===== src/rtl/mem_wb_stage.sv =====
// Memory-access stage fused with the MEM/WB pipeline register.
// Word memory with a fixed multi-cycle access latency; stalls upstream until the access completes.
module mem_wb_stage #(
    parameter int unsigned LATENCY = 2,
    parameter int unsigned ADDR_W  = 6
) (
    input  logic        clk,
    input  logic        rst_n,
    input  logic        WB_EN_in,
    input  logic        MEM_R_EN_in,
    input  logic        MEM_W_EN_in,
    input  logic [31:0] aluRes_in,
    input  logic [31:0] Val_Rm,
    input  logic [3:0]  Dest_in,
    output logic        stall,
    output logic        WB_EN,
    output logic        MEM_R_EN,
    output logic [31:0] memData,
    output logic [31:0] aluRes,
    output logic [3:0]  Dest
);

    localparam int unsigned Depth   = 1 << ADDR_W;
    localparam logic [3:0]  LastCnt = 4'(LATENCY - 1);

    typedef enum logic {StIdle, StWait} state_e;

    state_e            state_q, state_d;
    logic [3:0]        cnt_q, cnt_d;
    logic              mem_op;
    logic              complete;
    logic [ADDR_W-1:0] addr;
    logic [31:0]       rdata;
    logic [31:0]       mem_q [Depth];

    logic              wb_en_q;
    logic              mem_r_en_q;
    logic [31:0]       mem_data_q;
    logic [31:0]       alu_res_q;
    logic [3:0]        dest_q;

    // Byte-offset bits and bits above the word index are intentionally ignored (address wraps).
    logic unused_addr_bits;
    assign unused_addr_bits = ^{aluRes_in[31:ADDR_W+2], aluRes_in[1:0]};

    assign mem_op   = MEM_R_EN_in | MEM_W_EN_in;
    assign addr     = aluRes_in[ADDR_W+1:2];
    assign stall    = mem_op & (cnt_q != LastCnt);
    assign complete = ~stall;
    assign rdata    = mem_q[addr];

    always_comb begin
        state_d = state_q;
        cnt_d   = cnt_q;
        unique case (state_q)
            StIdle: begin
                if (!complete) begin
                    state_d = StWait;
                    cnt_d   = 4'd1;
                end
            end
            StWait: begin
                if (complete) begin
                    state_d = StIdle;
                    cnt_d   = '0;
                end else begin
                    cnt_d = cnt_q + 4'd1;
                end
            end
            default: begin
                state_d = StIdle;
                cnt_d   = '0;
            end
        endcase
    end

    always_ff @(posedge clk or negedge rst_n) begin
        if (!rst_n) begin
            state_q <= StIdle;
            cnt_q   <= '0;
        end else begin
            state_q <= state_d;
            cnt_q   <= cnt_d;
        end
    end

    // Store commits only on the completion edge, so an aborted access never writes.
    always_ff @(posedge clk or negedge rst_n) begin
        if (!rst_n) begin
            for (int i = 0; i < Depth; i++) begin
                mem_q[i] <= '0;
            end
        end else if (complete && MEM_W_EN_in) begin
            mem_q[addr] <= Val_Rm;
        end
    end

    always_ff @(posedge clk or negedge rst_n) begin
        if (!rst_n) begin
            wb_en_q    <= 1'b0;
            mem_r_en_q <= 1'b0;
            mem_data_q <= '0;
            alu_res_q  <= '0;
            dest_q     <= '0;
        end else if (complete) begin
            wb_en_q    <= WB_EN_in;
            mem_r_en_q <= MEM_R_EN_in;
            mem_data_q <= rdata;
            alu_res_q  <= aluRes_in;
            dest_q     <= Dest_in;
        end else begin
            // Bubble: control bits cleared, data fields hold.
            wb_en_q    <= 1'b0;
            mem_r_en_q <= 1'b0;
        end
    end

    assign WB_EN    = wb_en_q;
    assign MEM_R_EN = mem_r_en_q;
    assign memData  = mem_data_q;
    assign aluRes   = alu_res_q;
    assign Dest     = dest_q;

endmodule


===== config.mk =====
export PLATFORM = asap7
export DESIGN_NAME = mem_wb_stage
export DESIGN_NICKNAME = d
export VERILOG_FILES = /design/src/rtl/mem_wb_stage.sv
export SDC_FILE = /design/constraint.sdc
export NUM_CORES = 2
export LEC_CHECK = 0
export BUFFER_PORTS_ARGS = -buffer_cell BUFx4_ASAP7_75t_R
export CORE_ASPECT_RATIO = 1.4
export CORE_UTILIZATION = 60
export CORNER = BC
export DETAILED_ROUTE_END_ITERATION = 12
export GPL_TIMING_DRIVEN = 0
export PLACE_DENSITY = 0.84
export SYNTH_ARGS = -nofsm -noshare
export SYNTH_HDL_FRONTEND = slang
export SYNTH_SLANG_ARGS = --single-unit

===== constraint.sdc =====
# times in ps, capacitances in fF
create_clock -name clk -period 310 [get_ports clk]
set_input_delay 31 -clock clk [delete_from_list [all_inputs] [get_ports clk]]
set_output_delay 31 -clock clk [all_outputs]
set_load 2 [all_outputs]

Word-level counts from Yosys, hierarchy flattened
Index checks and enable logic that the tools add are counted.

Register bits: 2123. Bits in latches: 0. Bits in writable memories: 0. Bits in read-only memories: 0. Bits of input ports: 73. Output and inout port bits: 71. Word-level logic and storage cells: 95. Memories: 0.

$add $sub $neg: 1. $mul: 0. Div/mod/pow operators: 0. Magnitude comparators: 2. Equality and inequality tests: 2. Shifts and indexed selects: 0. Multiplexer cells: 12. Bitwise logic cells: 5. Reduce and logical (&&, ||, !) cells: 2.

Operators by type and width (count): $bwmux W2048 (1); $bmux W32 S6 (1); $demux W32 S6 (1); $mux W32 (3); $mux W4 (2); $pmux W4 S2 (1); $ge A7 B7 Y1 const B (1); $lt A7 B1 Y1 const B (1); $not A6 Y7 (1); $add A4 B1 Y4 const B (1); $ne A4 B1 Y1 const B (1); $mux W1 (3); $logic_and A1 B1 Y1 (2); $ne A2 B2 Y1 const B (1); $not A1 Y1 (2); $and A1 B1 Y1 (1); $or A1 B1 Y1 (1).

Logic depth before layout (Yosys ltp)
Depth after elaboration: 6. Mapped depth: 10. Depth with buffers taken out: 7.

Worst setup path before layout
OpenSTA, ideal clock, no wires.

Path type: reg2reg. From: register cnt_q[0]. To: register mem_q[609] (netlist bit). Library setup time: 14.8 ps. Arrival time: 219.3 ps. Required time: 295.2 ps. Path slack: 75.9 ps. Cell stages (with the launch flop): 10. Period minus slack after synthesis: 234.1 ps. Path through: DFFASRHQNx1 > INVx1 > AND4x1 > AND2x2 > BUFx6f > BUFx3 > AND3x1 > BUFx3 > BUFx2 > AO21x1.

Word-level cells in the longest chain between the ends: 4.

Ends and longest elaborated chain: start, declared (RTL line 29) `logic [3:0] cnt_q, cnt_d;`; start signal, assigned (RTL line 83) `cnt_q <= cnt_d;`; $ne A4 B1 Y1 (RTL line 48) `assign stall = mem_op & (cnt_q != LastCnt);`; $and A1 B1 Y1 (RTL line 48); $not A1 Y1 (RTL line 49) `assign complete = ~stall;`; $logic_and A1 B1 Y1 (RTL line 93) `end else if (complete && MEM_W_EN_in) begin`; end signal, assigned by index (RTL line 94) `mem_q[addr] <= Val_Rm;`; end, declared (RTL line 34) `logic [31:0] mem_q [Depth];`.

No other way between the ends. A chain may end at the register's enable or synchronous reset.

==> flow_summary_export.csv <==
group,metric,value,unit
critical_path,rr_worst_depth,9,
critical_path,cpMostUsedCell,"BUFx24",
clock_tree,clk_latency,105,ps
final_layout,multi_input_area,636,um^2
route,dr_wl_m4,18.5,mm
route,m2_length,12.3,mm
logic_synthesis,ys.warnings.count,1,
critical_path,critPathKind,"input pin to asynchronous set/reset pin",
final_layout,syn_to_final_growth,14.1,%
flow_run,cap_viol_max_count,0,
pwr,intPower,26500,uW
pwr,power,38900,uW
pwr,seqPwrFrac,0.475,
die,die_height,62.0,um
clock_tree,clk_pin_slew,17,ps
critical_path,crit_path_cell_trace,"BUFx12 -> BUFx8 -> BUFx2 -> BUFx24 -> BUFx2 -> BUFx24 -> BUFx24 -> BUFx24 -> BUFx16f",
logic_synthesis,synth_area_leader_cell,"DFFASRHQNx1",
route,wire_per_inst,5.60,um
route,first_pass_iters,8,
logic_synthesis,synthDistinctLibCells,48,
logic_synthesis,ys_seq_elements,2123,
logic_synthesis,synthTopCellsByArea,"DFFASRHQNx1, AO21x1, NOR2x1",
sta,worstMarginPinSlew,457,ps
logic_synthesis,yosysTopAreaCellShare,0.522,
global_route,grt_overflow,0,
placed_design,dp_hpwl,50.2,mm
final_layout,regArea,805,um^2
critical_path,cp_slowest_stage_delay,50,ps
critical_path,path_buf_inv,9,
placed_design,pre_cts_ws,-112,ps
die,num_io_pins,144,
critical_path,crit_path_top_delay_cell,"BUFx16f",
global_route,grt_use_total,0.307,
route,route.m3.wl,30.1,mm
logic_synthesis,syn_inst,9971,
sta,slew_headroom,-0.429,
die,initial_core_util,0.604,
critical_path,arrival,433,ps
global_route,grt_max_degree,145,
critical_path,crit_path_max_fanout,134,
sta,slew_viol_final,364,
critical_path,cp.required,410,ps
final_layout,antennaDiodeCount,0,
clock_tree,cts.sinks,2123,
sta,fin_hold_ws,0.716,ps
logic_synthesis,synth_area,1540,um^2
placed_design,routabilityCongestion,0.797,
sta,fmax,3000,MHz
clock_tree,htreeDepth,3,
sta,period_needed,333,ps
pwr,switching_share,0.320,
pwr,peakVddDrop,13400,uV
clock_tree,clockRootBuffer,"BUFx16f",
run_status,outcome,"complete, but fails checks",
global_route,grt_pass1_wl,94.0,mm
pwr,power.switching,12400,uW
placed_design,io_buffers,108,
pwr,combPwrFrac,0.299,
die,die_w,44.8,um
critical_path,crit_family,"buffers and inverters",
placed_design,place_area,1670,um^2
die,rows,221,
logic_synthesis,synthArstFlopShare,1.00,
route,via_count,136843,
sta,finalSetupViolations,113,
sta,finalCritPeriodShare,1.07,
final_layout,nFillCells,11723,
sta,timing.final.ws_setup,-22.8,ps
route,wl,74.7,mm
run_status,violations,"max-slew violations, negative setup slack",
logic_synthesis,avgSynthCellArea,0.155,um^2
final_layout,nNetsFinal,12769,
logic_synthesis,synthFlopType,"DFFASRHQNx1",
route,drc,0,
sta,skew,19.1,ps
sta,hold_viol_final,0,
final_layout,drive_gt1_frac,0.203,
logic_synthesis,yosysSeqAreaShare,0.522,
route,viasPerCell,10.3,
critical_path,end_kind,"asynchronous set/reset pin",
clock_tree,cts_tree,"built",
hold_path,hp-class,"input pin to asynchronous set/reset pin",
clock_tree,cts_buffers,97,
pwr,clkPwrFrac,0.226,
critical_path,cp-start-kind,"input pin",
route,dr.first_iter.drc_count,6793,
route,ant_nets,0,
die,coreArea,2550,um^2
die,dieArea,2780,um^2
pwr,power_density,22100,nW/um^2
global_route,grt_pass1_vias,108479,
clock_tree,cts_max_path_buffers,3,
critical_path,cp.depth,9,
final_layout,fin_area,1760,um^2
pwr,p_leak,0.898,uW
## power by group through the flow
stage                     clock network, uW  logic [uW]  registers [uW]
after floorplan                           0        8640           18200
after global placement                    0       10500           19800
after detailed placement                  0       10700           18600
after CTS                              8560       11100           18400
after global routing                   8820       11700           18500
final                                  8780       11600           18500
## kinds of logic (layout without fill, tap and decap cells)
group | count (synthesis) | after routing | synth area share
xor+xnor | 2 | 2 | 0.000208
flops | 2123 | 2123 | 0.522
other cells | 1 | 2123 | 0.0000284
compound gates | 3423 | 3423 | 0.242
buf+inv | 1464 | 2141 | 0.0659
simple gates | 2958 | 2958 | 0.170
## final timing paths
check	slack [ps]	start	end
max	-23	rst_n	mem_q[820]
min	0.7	rst_n	mem_q[523]
max in group clk	-10	aluRes_in[3]	memData[9]
min in group clk	14	Val_Rm[24]	mem_q[56]
min reg2reg	42	mem_q[4]	mem_q[4]
max reg2reg	5	cnt_q[0]	mem_q[1800]
## layer usage
metal / vias up / share of wire / global-route usage
M3: 23013 / 0.40 / 0.539
M7: - / 0.0090 / 0.0112
M6: 178 / 0.019 / 0.0144
M4: 6060 / 0.25 / 0.235
M1: 37245 / - / -
M2: 69153 / 0.16 / 0.495
M5: 1194 / 0.16 / 0.273
## layout make-up
| cell class | count | area share |
|---|---|---|
| buffer | 1042 | 0.0474 |
| clock buffer | 136 | 0.0284 |
| clock inverter | 37 | 0.00270 |
| inverter | 422 | 0.0105 |
| multi-input combinational | 6383 | 0.361 |
| sequential | 2123 | 0.457 |
| tap | 553 | 0.00916 |
| tie | 2123 | 0.0528 |
| timing repair buffer | 504 | 0.0304 |
## worst min-delay path, stage by stage
cell and delay [ps]:
BUFx12 13, BUFx8 15, BUFx2 20, BUFx24 22, BUFx2 19
## cells in the final DEF (no fill, tap or decap), drive strengths merged, types with 3 or more instances in the layout
master / netlist / final
AND2: 198 / 198
AND3: 90 / 90
AND4: 21 / 21
AND5: 5 / 5
AO21: 2224 / 2224
AO211: 8 / 8
AO22: 6 / 6
AO221: 97 / 97
AO222: 38 / 38
AO31: 36 / 36
AO32: 44 / 44
AO33: 9 / 9
AOI21: 51 / 51
AOI211: 3 / 3
AOI22: 10 / 10
BUF: 1042 / 1682
CKINVDC: 0 / 6
DFFASRHQN: 2123 / 2123
INV: 422 / 453
NAND2: 164 / 164
NAND3: 6 / 6
NOR2: 2092 / 2092
OA21: 36 / 36
OA211: 149 / 149
OA22: 139 / 139
OA221: 3 / 3
OA222: 41 / 41
OA31: 105 / 105
OA33: 18 / 18
OAI21: 61 / 61
OAI22: 344 / 344
OR2: 79 / 79
OR3: 207 / 207
OR4: 78 / 78
OR5: 17 / 17
TIEHI: 1 / 2123
## flip-flops by register name, summed over array words and instances, names as in the netlist
signal / cells
Dest: 4
MEM_R_EN: 1
WB_EN: 1
aluRes: 32
cnt_q: 4
memData: 32
mem_q: 2048
state_q: 1
## metrics by stage
stage                     std cells  utilization   TNS, ps
final                         13323        0.689      -833
after global routing          13323        0.689     -37.8
after CTS                     13286        0.686         0
after detailed placement      12771        0.654    -64105
after global placement        12754        0.651  -2507440
after floorplan               12093            -         0
## synthesized netlist by cell type, drive strengths merged, types with 9 or more instances
cell type     n
OA211       149
AND2        198
OR5          17
AND4         21
AOI22        10
OR2          79
AO32         44
INV         422
OAI22       344
NOR2       2092
AND3         90
OAI21        61
AOI21        51
OA33         18
OR3         207
OA31        105
AO31         36
NAND2       164
OA22        139
AO222        38
BUF        1042
AO21       2224
OA21         36
DFFASRHQN  2123
OR4          78
AO221        97
AO33          9
OA222        41
## timing repair
item,in CTS,in global routing
pin swaps,1,0
endpoints found under the hold margin,2033,3
cloned,1,19
setup endpoints to repair,70,743
hold buffers,337,3
setup buffers,4,10
Note: power is estimated with default switching activity, not from simulation.
